## config.mk

```make
export PLATFORM = ihp-sg13g2
export DESIGN_NAME = complex_mux_seq
export DESIGN_NICKNAME = d
export VERILOG_FILES = /design/src/rtl/complex_mux_seq.sv
export SDC_FILE = /design/constraint.sdc
export NUM_CORES = 1
export LEC_CHECK = 0
export BUFFER_PORTS_ARGS = -buffer_cell sg13g2_buf_4
export CAP_MARGIN = 20
export CORE_ASPECT_RATIO = 1.75
export CORE_MARGIN = 20
export CORE_UTILIZATION = 45
export CTS_BUF_LIST = sg13g2_buf_4
export DETAILED_ROUTE_END_ITERATION = 6
export HOLD_SLACK_MARGIN = 0.05
export PLACE_DENSITY = 0.89
export SLEW_MARGIN = 20
export SYNTH_ARGS = -nofsm -noshare
export SYNTH_HDL_FRONTEND = slang
export SYNTH_SLANG_ARGS = --single-unit
export TNS_END_PERCENT = 20
```

## constraint.sdc

```tcl
create_clock -name clk -period 1.2 [get_ports clk]
set_input_delay 0.12 -clock clk [delete_from_list [all_inputs] [get_ports clk]]
set_output_delay 0.12 -clock clk [all_outputs]
set_load 0.03 [all_outputs]
```

## src/rtl/complex_mux_seq.sv

```systemverilog
// -----------------------------------------------------------------------------
// complex_mux_seq
//   N:1 complex-sample multiplexer with a registered, valid/ready-handshaked
//   output. It routes one of NUM_INPUTS {real,imag} channels into the next FFT
//   stage. The channel comes either from the external select or from an
//   internal auto-sequencer. The sequencer steps to the next channel after
//   every BEAT_COUNT accepted beats.
//
// Parameters
//   DATA_WIDTH  bits per real/imag component (two's complement)
//   NUM_INPUTS  number of complex input channels (>=2)
//   BEAT_COUNT  accepted beats per channel before the sequencer advances (>=1)
//
// Ports
//   clk, rst            rising-edge clock, synchronous active-high reset
//   in_real, in_imag    packed channels, channel k at [k*DATA_WIDTH +: DATA_WIDTH]
//   in_valid/in_ready   input handshake, in_ready = !out_valid || out_ready
//   select, auto_mode   external select / use internal sequencer
//   restart             clear sequencer to channel 0, beat 0
//   conj                conjugate the selected sample (optional feature)
//   out_real/out_imag   registered selected sample
//   out_chan            channel index that produced the output beat
//   out_valid/out_ready output handshake
//   sel_err             sticky flag: an out-of-range external select was accepted
//
// Optional feature
//   COMPLEX_MUX_CONJ_EN: when defined, conj=1 on accept negates the imaginary
//   part, saturating the most negative value. When undefined, conj is ignored.
// -----------------------------------------------------------------------------
module complex_mux_seq #(
    parameter int DATA_WIDTH = 16,
    parameter int NUM_INPUTS = 5,
    parameter int BEAT_COUNT = 1,
    localparam int SEL_WIDTH = (NUM_INPUTS > 1) ? $clog2(NUM_INPUTS) : 1
) (
    input  logic                             clk,
    input  logic                             rst,
    input  logic [NUM_INPUTS*DATA_WIDTH-1:0] in_real,
    input  logic [NUM_INPUTS*DATA_WIDTH-1:0] in_imag,
    input  logic                             in_valid,
    output logic                             in_ready,
    input  logic [SEL_WIDTH-1:0]             select,
    input  logic                             auto_mode,
    input  logic                             restart,
    input  logic                             conj,
    output logic [DATA_WIDTH-1:0]            out_real,
    output logic [DATA_WIDTH-1:0]            out_imag,
    output logic [SEL_WIDTH-1:0]             out_chan,
    output logic                             out_valid,
    input  logic                             out_ready,
    output logic                             sel_err
);

    localparam int BEAT_W = (BEAT_COUNT > 1) ? $clog2(BEAT_COUNT) : 1;

    localparam logic [SEL_WIDTH:0]   NUM_IN_EXT = (SEL_WIDTH+1)'(NUM_INPUTS);
    localparam logic [SEL_WIDTH-1:0] LAST_CHAN  = SEL_WIDTH'(NUM_INPUTS - 1);
    localparam logic [BEAT_W-1:0]    LAST_BEAT  = BEAT_W'(BEAT_COUNT - 1);

`ifdef COMPLEX_MUX_CONJ_EN
    // Negation with saturation: the most negative value has no positive
    // counterpart, so it maps to the largest positive value.
    function automatic logic signed [DATA_WIDTH-1:0] sat_neg(
        input logic signed [DATA_WIDTH-1:0] x
    );
        logic signed [DATA_WIDTH-1:0] min_v;
        logic signed [DATA_WIDTH-1:0] max_v;
        min_v = {1'b1, {(DATA_WIDTH-1){1'b0}}};
        max_v = {1'b0, {(DATA_WIDTH-1){1'b1}}};
        if (x == min_v) begin
            sat_neg = max_v;
        end else begin
            sat_neg = -x;
        end
    endfunction
`endif

    logic [SEL_WIDTH-1:0]         chan_cnt;
    logic [BEAT_W-1:0]            beat_cnt;

    logic                         accept;
    logic [SEL_WIDTH-1:0]         eff_sel;
    logic                         sel_bad;
    logic signed [DATA_WIDTH-1:0] real_p0;
    logic signed [DATA_WIDTH-1:0] sel_imag_p0;
    logic signed [DATA_WIDTH-1:0] imag_p0;

    logic signed [DATA_WIDTH-1:0] real_p1;
    logic signed [DATA_WIDTH-1:0] imag_p1;
    logic [SEL_WIDTH-1:0]         chan_p1;
    logic                         vld_p1;
    logic                         err_q;

    // ---- stage p0: handshake, channel selection, optional conjugate ----
    assign in_ready = !vld_p1 || out_ready;
    assign accept   = in_valid && in_ready;
    assign eff_sel  = auto_mode ? chan_cnt : select;
    // The sequencer never leaves the valid range, so only an external select
    // can be out of range.
    assign sel_bad  = !auto_mode && ({1'b0, select} >= NUM_IN_EXT);

    // An out-of-range select matches no channel and yields zero.
    always_comb begin
        real_p0     = '0;
        sel_imag_p0 = '0;
        for (int k = 0; k < NUM_INPUTS; k++) begin
            if (eff_sel == SEL_WIDTH'(k)) begin
                real_p0     = in_real[k*DATA_WIDTH +: DATA_WIDTH];
                sel_imag_p0 = in_imag[k*DATA_WIDTH +: DATA_WIDTH];
            end
        end
    end

`ifdef COMPLEX_MUX_CONJ_EN
    assign imag_p0 = conj ? sat_neg(sel_imag_p0) : sel_imag_p0;
`else
    logic unused_conj;
    assign unused_conj = conj;
    assign imag_p0     = sel_imag_p0;
`endif

    // ---- sequencer: advances on auto-mode accepts; restart has priority ----
    always_ff @(posedge clk) begin
        if (rst) begin
            chan_cnt <= '0;
            beat_cnt <= '0;
        end else if (restart) begin
            chan_cnt <= '0;
            beat_cnt <= '0;
        end else if (accept && auto_mode) begin
            if (beat_cnt == LAST_BEAT) begin
                beat_cnt <= '0;
                chan_cnt <= (chan_cnt == LAST_CHAN) ? '0 : chan_cnt + 1'b1;
            end else begin
                beat_cnt <= beat_cnt + 1'b1;
            end
        end
    end

    // ---- stage p1: output register, holds while stalled ----
    always_ff @(posedge clk) begin
        if (rst) begin
            real_p1 <= '0;
            imag_p1 <= '0;
            chan_p1 <= '0;
            vld_p1  <= 1'b0;
            err_q   <= 1'b0;
        end else begin
            if (accept) begin
                real_p1 <= real_p0;
                imag_p1 <= imag_p0;
                chan_p1 <= eff_sel;
                vld_p1  <= 1'b1;
                if (sel_bad) begin
                    err_q <= 1'b1;
                end
            end else if (out_ready) begin
                vld_p1 <= 1'b0;
            end
        end
    end

    assign out_real  = real_p1;
    assign out_imag  = imag_p1;
    assign out_chan  = chan_p1;
    assign out_valid = vld_p1;
    assign sel_err   = err_q;

endmodule
```

# Word-level counts from Yosys, hierarchy flattened
# Cells that the tools add are included.
[word_totals]
regBits = 41
input_bits = 170
output_inout_bits = 38
word_cells = 42
[op_classes]
n_addsub = 2
order_cmp = 1
n_eq_ne = 5
n_mux = 15
n_bitwise = 1
reduce_logical = 11
[ops]
columns = ["op", "count"]
rows = [
  ["$mux W16", 10],
  ["$eq A3 B2 Y1 const B", 2],
  ["$eq A3 B3 Y1 const B", 2],
  ["$mux W3", 2],
  ["$reduce_and A2 Y1", 2],
  ["$add A3 B1 Y3 const B", 1],
  ["$eq A3 B1 Y1 const B", 1],
  ["$ge A3 B3 Y1 const B", 1],
  ["$logic_and A1 B1 Y1", 3],
  ["$logic_not A3 Y1", 1],
  ["$mux W1", 3],
  ["$logic_not A1 Y1", 2],
  ["$reduce_bool A2 Y1", 1],
  ["$reduce_or A2 Y1", 1],
  ["$add A1 B1 Y1 const B", 1],
  ["$logic_or A1 B1 Y1", 1],
  ["$not A1 Y1", 1],
]

# Longest topological paths before layout
# Gate-level depths: netlist of the first run.
[depth]
word_depth = 7
mapped_depth = 8

# Worst setup path after synthesis of the first run
# Ideal clock, no wire load.
[synth_timing]
kind = "register -> register"
from = "reg vld_p1 (netlist: out_valid)"
to = "reg imag_p1[0] (netlist: out_imag[0])"
setup_time_ns = 0.135
t_arrival_ns = 1.030
t_required_ns = 1.065
slack_ns = 0.035
path_stages_with_launch = 6
path_buffers = 2
synth_period_minus_slack_ns = 1.165
path_cell_list = "dfrbpq_1 nand2b_1 nand2_1 buf_2 buf_1 a221oi_1"
[synth_between]
elab_chain_len = 3
[synth_rtl]
columns = ["element", "line", "rtl"]
rows = [
  ["from (decl)", "91", "logic vld_p1;"],
  ["from (signal assigned)", "146", "vld_p1 <= 1'b0;"],
  ["from (signal assigned)", "153", "vld_p1 <= 1'b1;"],
  ["from (signal assigned)", "158", "vld_p1 <= 1'b0;"],
  ["$logic_not A1 Y1", "95", "assign in_ready = !vld_p1 || out_ready;"],
  ["$logic_or A1 B1 Y1", "95", ""],
  ["via in_ready", "41", "output logic in_ready,"],
  ["$logic_and A1 B1 Y1", "96", "assign accept = in_valid && in_ready;"],
  ["to (signal assigned)", "151", "imag_p1 <= imag_p0;"],
  ["to (decl)", "89", "logic signed [DATA_WIDTH-1:0] imag_p1;"],
]
# The timed path passes the listed nets, and every way through them passes these cells.
# A chain may end at the register's enable or synchronous reset.

# Final worst setup path of the first run
[layout_timing]
from = "reg chan_cnt[1]"
to = "reg imag_p1[14] (netlist: out_imag[14])"
[layout_between]
elab_chain_len = 7
elab_cells_between_ends = 11
classes_between = "4 x eq/ne; 6 x mux; 1 x reduce/logical"
[layout_rtl]
columns = ["element", "line", "rtl"]
rows = [
  ["from (decl)", "78", "logic [SEL_WIDTH-1:0] chan_cnt;"],
  ["from (signal assigned)", "133", "chan_cnt <= (chan_cnt == LAST_CHAN) ? '0 : chan_cnt + 1'b1;"],
  ["$mux W3 (*)", "97", "assign eff_sel = auto_mode ? chan_cnt : select;"],
  ["$logic_not A3 Y1", "107", "if (eff_sel == SEL_WIDTH'(k)) begin"],
  ["$mux W16 (4 in a row)", "107", ""],
  ["$mux W16 (*)", "107", ""],
]
# Every way passes the cells marked *; elsewhere a longest branch is shown, timed or not.

==> results of run 1 <==
-- cell type report --
cell class | count | area (sq um) | share of cell area
Clock buffer | 9 | 131 | 0.0142
Inverter | 34 | 185 | 0.0202
Multi-Input combinational cell | 232 | 2850 | 0.310
Sequential cell | 40 | 1970 | 0.214
Tie cell | 40 | 290 | 0.0316
Timing Repair Buffer | 280 | 3760 | 0.409
-- stage by stage --
| step | total power, uW | util | hold WS (ns) |
|---|---|---|---|
| 6_report | 3520 | 0.795 | 0.110 |
| 5_1_grt | 3660 | 0.795 | 0.0878 |
| 3_5_place_dp | 2920 | 0.766 | 0.279 |
| 4_1_cts | 3520 | 0.787 | 0.0941 |
| 3_3_place_gp | 2890 | 0.766 | 0.280 |
| 2_1_floorplan | 2380 | - | 0.223 |
-- logic make-up (layout without fill, tap and decap cells) --
kind of cell              count (synthesis)  in the layout  synth area share
AOI/OAI and AO/OA                       111            111             0.260
xor gates and xnor gates                  1              1           0.00268
other                                     1             40           0.00134
and+or+nand+nor                          84             84             0.141
muxes                                    36             36             0.120
buffers and inverters                    67            323             0.113
DFF                                      40             40             0.361
-- sequential cells by signal, summed over array words and instances (netlist names) --
name and flops:
out_chan 3, chan_cnt 3, out_real 16, sel_err 1, out_imag 16, out_valid 1
-- synthesized netlist by cell type, types with 4 or more instances --
cell type | count | area [sq um]
inv_1 | 34 | 185
buf_4 | 7 | 102
dfrbpq_1 | 40 | 1960
mux2_1 | 36 | 653
a221oi_1 | 64 | 929
nor3_1 | 4 | 36.3
nor2_1 | 10 | 72.6
buf_2 | 9 | 81.6
or2_1 | 27 | 245
a22oi_1 | 24 | 260
buf_1 | 11 | 79.8
nor2b_1 | 11 | 99.8
and2_1 | 9 | 81.6
a21oi_1 | 5 | 45.4
nand2b_1 | 7 | 63.5
nand2_1 | 5 | 36.3
buf_8 | 5 | 118
o21ai_1 | 15 | 136
-- layer usage --
layer,vias up,routed length [microns],GRT usage
Metal3,231,6460,0.130
Metal2,1814,11800,0.363
Metal5,-,4,0
Metal4,2,1760,0.0139
Metal1,1866,-,-
-- critical path, cell delays in order (launching register included) --
cell and delay, ns:
dfrbpq_2 0.20, buf_2 0.11, mux2_1 0.14, buf_4 0.15
mux2_1 0.17, a221oi_1 0.18, a221oi_1 0.12
-- power groups by stage --
stage               Combinational [uW]  Clock (uW)  Sequential, uW
floorplan                          332           0            2050
global placement                   929           0            1960
detailed placement                 956           0            1970
CTS                                969         600            1950
global route                      1050         659            1950
finish                             986         586            1950
-- repair_timing --
action,CTS,global route
endpoints found under the hold margin,4,0
endpoints found under the setup margin,23,33
hold buffers,2,0
setup buffers,5,5
gates resized for setup,10,10
pin swaps,3,25
-- worst paths after layout --
kind                     from           end  slack, ns  cells after the start
hold / removal        restart   chan_cnt[2]       0.11                      3
setup reg to reg  chan_cnt[1]  out_imag[14]    -0.0003                      6
hold reg to reg       sel_err       sel_err       0.31                      2
setup / recovery  chan_cnt[1]  out_imag[14]    -0.0003                      6
==> results.json, run 1 <==
{
  "max_slew_margin": 0.905,
  "switching_power_uw": 767,
  "p_int_uw": 2750,
  "placed_area_sq_mm": 0.00885,
  "setup_tns_ns": -0.000350,
  "vias_per_cell": 6.16,
  "ir_worst_vdd_mv": 4.22,
  "grt_pass1_wl_mm": 28.3,
  "first_pass_iters": 5,
  "finalSetupViolCount": 1,
  "cp_max_fo": 8,
  "grt_max_degree": 9,
  "synth_seq_cells": 40,
  "drv_fanout": 0,
  "areaGrowthSynthToFinish_pct": 69.2,
  "dp.cells": 614,
  "rsz0062_at_grt": "true",
  "synth_warnings": 1,
  "synthCells": 340,
  "cap_viol_max_count": 0,
  "fmax_mhz": 833,
  "fillCellCount": 468,
  "htreeDepth": 3,
  "first_global_vias": 3619,
  "worst_pin_slew_ns": 0.239,
  "min_path_type": "in2reg",
  "wl_per_cell_microns": 31.6,
  "worst_setup_path_start_kind": "flop",
  "fp.coreArea_sq_mm": 0.0115,
  "cts_tree": "done",
  "leakage_uw": 0.240,
  "p_sw_frac": 0.218,
  "gp_congestion": 0.617,
  "io_pins": 208,
  "min_period_ns": 1.20,
  "pwr-share-seq": 0.553,
  "drive_above_1_share": 0.400,
  "cts_buffers": 9,
  "wl_mm": 20.0,
  "synthDistinctLibCells": 29,
  "worst_ep_required_time_ns": 1.29,
  "initial_utilization": 0.470,
  "die_h_microns": 185,
  "track_usage": 0.118,
  "finalNonFillerCells": 635,
  "layout_commonest_cell": "buf_4",
  "ant_nets": 0,
  "cts.path.max_buffers": 2,
  "timing.final.ws_setup_ns": -0.000350,
  "synth_ff_type": "dfrbpq_1",
  "die-width_microns": 123,
  "diodes": 0,
  "cts.sinks": 40,
  "seq_area_frac_synth": 0.361,
  "path_clk_slew_ns": 0.04,
  "place.port_buffers": 206,
  "preCtsSetupSlack_ns": -0.0886,
  "power_frac_clock": 0.166,
  "setup.worst_path.class": "reg2reg",
  "avgSynthCellArea_sq_um": 16.0,
  "taps": 0,
  "min_period_over_period": 1.00,
  "grt_overflow": 0,
  "status": "finished, violations left",
  "stdcell_area_sq_mm": 0.00918,
  "power.density_mw_per_mm2": 384,
  "dieArea_sq_mm": 0.0228,
  "finalHoldViolations": 0,
  "drt_iter0_drc": 366,
  "cp.arrival_ns": 1.29,
  "fin_nets": 807,
  "slew_violations": 0,
  "row_count": 37,
  "fin_skew_ns": 0.00544,
  "final_cell_mix": "buf_4, a221oi_1, buf_1, tiehi, dfrbpq_1",
  "place_hpwl_mm": 17.4,
  "root_buffer": "buf_4",
  "clock_latency_ns": 0.23,
  "p_comb_frac": 0.280,
  "drcViolationCount": 0,
  "syn-cell-area_sq_mm": 0.00542,
  "violations": "negative setup slack",
  "crit_path_end_kind": "flop",
  "num_vias": 3913,
  "antenna_found_initial": 0
}
Note: power is estimated with default switching activity, not from simulation.
==> run 2: changes to the inputs <==
--- a/config.mk
+++ b/config.mk
@@ -12,6 +12,7 @@
 export CORE_UTILIZATION = 45
 export CTS_BUF_LIST = sg13g2_buf_4
 export DETAILED_ROUTE_END_ITERATION = 6
+export GPL_TIMING_DRIVEN = 0
 export HOLD_SLACK_MARGIN = 0.05
 export PLACE_DENSITY = 0.89
 export SLEW_MARGIN = 20
==> results.json, run 2 (synthesis gave the netlist of run 1 again) <==
{
  "status": "finished, violations left",
  "violations": "negative setup slack",
  "gp_congestion": 0.611,
  "clock_latency_ns": 0.23,
  "power.density_mw_per_mm2": 375,
  "wl_per_cell_microns": 36.8,
  "cts_tree": "done",
  "die-width_microns": 123,
  "worst_setup_path_start_kind": "flop",
  "taps": 0,
  "slowest_delay_ns": 0.20,
  "antenna_found_initial": 0,
  "num_vias": 4219,
  "ant_nets": 0,
  "wl_mm": 23.7,
  "hold_buffers": 0,
  "track_usage": 0.141,
  "drcViolationCount": 0,
  "crit_path_end_kind": "flop",
  "htreeDepth": 3,
  "crit_chain": "buf_8 -> buf_16 -> nand3b_1 -> o21ai_1 -> buf_2 -> buf_8 -> a22oi_1 -> or2_1 -> a221oi_1",
  "reg2reg_to": "out_imag[14]",
  "finalNonFillerCells": 645,
  "leakage_uw": 0.237,
  "vias_per_cell": 6.54,
  "path_clk_slew_ns": 0.05,
  "holdWs_ns": 0.0696,
  "grt_pass1_wl_mm": 33.6,
  "r2r_setup_slack_ns": -0.10,
  "min_period_ns": 1.30,
  "max_slew_margin": 0.901,
  "fillCellCount": 381,
  "reg2regPathDepth": 9,
  "preCtsSetupSlack_ns": -0.651,
  "timing.critical_path.mode_cell": "buf_8",
  "cap_viol_max_count": 0,
  "dieArea_sq_mm": 0.0228,
  "setup.worst_path.class": "reg2reg",
  "post-route-util": 0.839,
  "drive_above_1_share": 0.425,
  "worst_ep_required_time_ns": 1.27,
  "cts.sinks": 40,
  "cts.path.max_buffers": 2,
  "dp.cells": 616,
  "ir_worst_vdd_mv": 4.07,
  "min_path_type": "in2reg",
  "io_pins": 208,
  "r2r-start": "chan_cnt[0]",
  "slew_violations": 0,
  "first_global_vias": 3938,
  "drv_fanout": 0,
  "finalSetupViolCount": 30,
  "first_pass_iters": 5,
  "fp.coreArea_sq_mm": 0.0115,
  "crit_end": "out_imag[14]",
  "worst_pin_slew_ns": 0.248,
  "fmax_mhz": 767,
  "grt_overflow": 0,
  "layout_commonest_cell": "buf_4",
  "place_hpwl_mm": 18.8,
  "place.port_buffers": 206,
  "cp_max_fo": 3,
  "initial_utilization": 0.470,
  "setup_tns_ns": -1.38,
  "min_period_over_period": 1.09,
  "fin_nets": 817,
  "grt_max_degree": 9,
  "row_count": 37,
  "root_buffer": "buf_4",
  "worst_path_max_delay_cell": "dfrbpq_2",
  "rsz0062_at_grt": "true",
  "cp.arrival_ns": 1.37,
  "die_h_microns": 185,
  "finalHoldViolations": 0,
  "diodes": 0,
  "drt_iter0_drc": 540,
  "crit_start": "chan_cnt[0]",
  "cts_buffers": 9,
  "fin_skew_ns": 0.00363,
  "final_cell_mix": "buf_4, a221oi_1, tiehi, dfrbpq_1, buf_1",
  "areaGrowthSynthToFinish_pct": 78.6,
  "timing.final.ws_setup_ns": -0.103
}
[run 2: cell count changes in the layout (fill, tap and decap cells not counted), moves of 2 or more]
cell,change
buf_8,+4
buf_1,-6
buf_16,+9
buf_4,+5
dlygate4sd3_1,-2
[run 2: layer usage]
metal   global-route usage  wire, microns
Metal5                   0              9
Metal3               0.156           7730
Metal4              0.0175           2920
Metal2               0.433          13100
[run 2: per-stage QoR]
step	power, uW	area, sq um
after global routing	3740	9680
after floorplan	2380	5710
after global placement	2890	8700
after detailed placement	2950	8920
after CTS	3600	9640
final	3630	9680
[run 2: where the power goes]
| part | internal, uW | switching, uW |
|---|---|---|
| Clock | 275 | 321 |
| Sequential | 1910 | 37.0 |
| Combinational | 614 | 472 |
| Total | 2800 | 830 |
[run 2: worst min-delay path by stage]
stage	endpoint	from	cells after the start
after floorplan	out_valid	in_valid	2
after global placement	sel_err	sel_err	2
after detailed placement	sel_err	sel_err	2
after CTS	out_valid	in_valid	3
after global routing	out_valid	in_valid	3
final	out_valid	in_valid	3
[run 2: final cells by class]
cell class                      count  area, sq um  area share
Timing Repair Buffer              260         3790       0.392
Multi-Input combinational cell    232         2860       0.295
Sequential cell                    40         1960       0.203
Buffer                             30          461      0.0476
Tie cell                           40          290      0.0300
Inverter                           34          185      0.0191
Clock buffer                        9          131      0.0135
[run 2: timing repair]
| action | in CTS | in global routing |
|---|---|---|
| resized for setup | 70 | 6 |
| setup buffers | 21 | 2 |
| pin swaps | 32 | 25 |
| endpoints found under the hold margin | 0 | 0 |
| endpoints found under the setup margin | 35 | 35 |
[run 2: critical path: cells and delay by family (launching register included)]
kind,cells,cell delay [ns]
AND/OR/NAND/NOR,2,0.24
buffers and inverters,4,0.37
flip-flops,1,0.20
AO/OA/AOI/OAI,3,0.32
==> run 3: changes to the inputs <==
--- a/config.mk
+++ b/config.mk
@@ -10,7 +10,6 @@
 export CORE_ASPECT_RATIO = 1.75
 export CORE_MARGIN = 20
 export CORE_UTILIZATION = 45
-export CTS_BUF_LIST = sg13g2_buf_4
 export DETAILED_ROUTE_END_ITERATION = 6
 export GPL_TIMING_DRIVEN = 0
 export HOLD_SLACK_MARGIN = 0.05
==> results.json, run 3 (synthesis gave the netlist of run 1 again) <==
{
  "areaGrowthSynthToFinish_pct": 81.3,
  "taps": 0,
  "fin_nets": 823,
  "max_slew_margin": 0.907,
  "ir_worst_vdd_mv": 15.5,
  "fin_skew_ns": 0.00333,
  "root_buffer": "buf_8",
  "post-route-util": 0.852,
  "num_vias": 4526,
  "htreeDepth": 3,
  "io_pins": 208,
  "power.density_mw_per_mm2": 408,
  "initial_utilization": 0.470,
  "rsz0062_at_grt": "true",
  "cts_tree": "done",
  "first_global_vias": 3982,
  "fillCellCount": 340,
  "switching_power_uw": 919,
  "antenna_found_initial": 0,
  "die_h_microns": 185,
  "violations": "negative setup slack",
  "wl_per_cell_microns": 39.6,
  "final_cell_mix": "buf_4, a221oi_1, tiehi, buf_1, dfrbpq_1",
  "grt_pass1_wl_mm": 33.7,
  "status": "finished, violations left",
  "worst_setup_path_start_kind": "flop",
  "drive_above_1_share": 0.433,
  "min_path_type": "in2reg",
  "hold_buffers": 0,
  "grt_overflow": 0,
  "fp.coreArea_sq_mm": 0.0115,
  "worst_ep_required_time_ns": 1.23,
  "power_uw": 4010,
  "die-width_microns": 123,
  "wl_mm": 25.8,
  "pwr-share-seq": 0.490,
  "finalSetupViolCount": 28,
  "worst_pin_slew_ns": 0.234,
  "cts.sinks": 40,
  "p_comb_frac": 0.278,
  "preCtsSetupSlack_ns": -0.651,
  "setup_tns_ns": -2.07,
  "crit_path_end_kind": "flop",
  "drv_fanout": 0,
  "grt_max_degree": 9,
  "power_frac_clock": 0.232,
  "vias_per_cell": 6.95,
  "leakage_uw": 0.236,
  "layout_commonest_cell": "buf_4",
  "p_int_uw": 3090,
  "timing.final.ws_setup_ns": -0.132,
  "dieArea_sq_mm": 0.0228,
  "min_period_over_period": 1.11,
  "holdWs_ns": 0.126,
  "cap_viol_max_count": 0,
  "finalHoldViolations": 0,
  "row_count": 37,
  "cts.path.max_buffers": 2,
  "cp.arrival_ns": 1.36,
  "min_period_ns": 1.33,
  "gp_congestion": 0.611,
  "drcViolationCount": 0,
  "setup.worst_path.class": "reg2reg",
  "track_usage": 0.142,
  "diodes": 0,
  "p_sw_frac": 0.229,
  "clock_latency_ns": 0.17,
  "place.port_buffers": 206,
  "first_pass_iters": 5,
  "slew_violations": 0,
  "path_clk_slew_ns": 0.03,
  "drt_iter0_drc": 581,
  "ant_nets": 0,
  "fmax_mhz": 751,
  "place_hpwl_mm": 18.8,
  "cp_max_fo": 5,
  "cts_buffers": 9
}
[run 3: what timing repair did]
item,CTS,global route
setup endpoints to repair,35,35
setup buffers,21,9
gates resized for setup,67,20
pin swaps,17,32
[run 3: worst max-delay path, stage by stage (launching register included)]
cell	delay, ns
dfrbpq_2	0.20
buf_8	0.08
buf_16	0.07
nand3b_1	0.11
o21ai_1	0.09
buf_2	0.13
buf_8	0.08
buf_2	0.09
a22oi_1	0.08
or2_1	0.13
a221oi_1	0.12
[run 3: power groups by stage]
stage | clock network [uW] | logic (uW) | registers [uW]
2_1_floorplan | 0 | 332 | 2050
3_3_place_gp | 0 | 926 | 1970
3_5_place_dp | 0 | 977 | 1970
4_1_cts | 916 | 1040 | 1960
5_1_grt | 970 | 1160 | 1970
6_report | 930 | 1120 | 1960
[run 3: cell type report]
type,instances,area [sq um],area share
multi-input cells,232,2870,0.292
repair buffers,267,3880,0.395
plain buffers,29,432,0.0439
inverters,34,185,0.0188
flip-flops and latches,40,1970,0.200
clock buffers,9,212,0.0216
tie cells,40,290,0.0295
[run 3: layer usage]
layer,track usage,routed length [microns]
Metal4,0.0274,4010
Metal5,0,47
Metal3,0.153,8470
Metal2,0.435,13300
[run 3: path summary, 6_finish.rpt]
check	endpoint	cells after the start	slack [ns]	start
setup / recovery	out_real[4]	10	-0.13	chan_cnt[0]
hold / removal	out_valid	3	0.13	in_valid
setup reg to reg	out_real[4]	10	-0.13	chan_cnt[0]
hold reg to reg	sel_err	2	0.30	sel_err
[run 3: stage by stage]
step,std cells,instance area (sq um)
floorplan,379,5710
global placement,585,8700
detailed placement,616,8920
CTS,643,9640
global route,651,9830
finish,651,9830
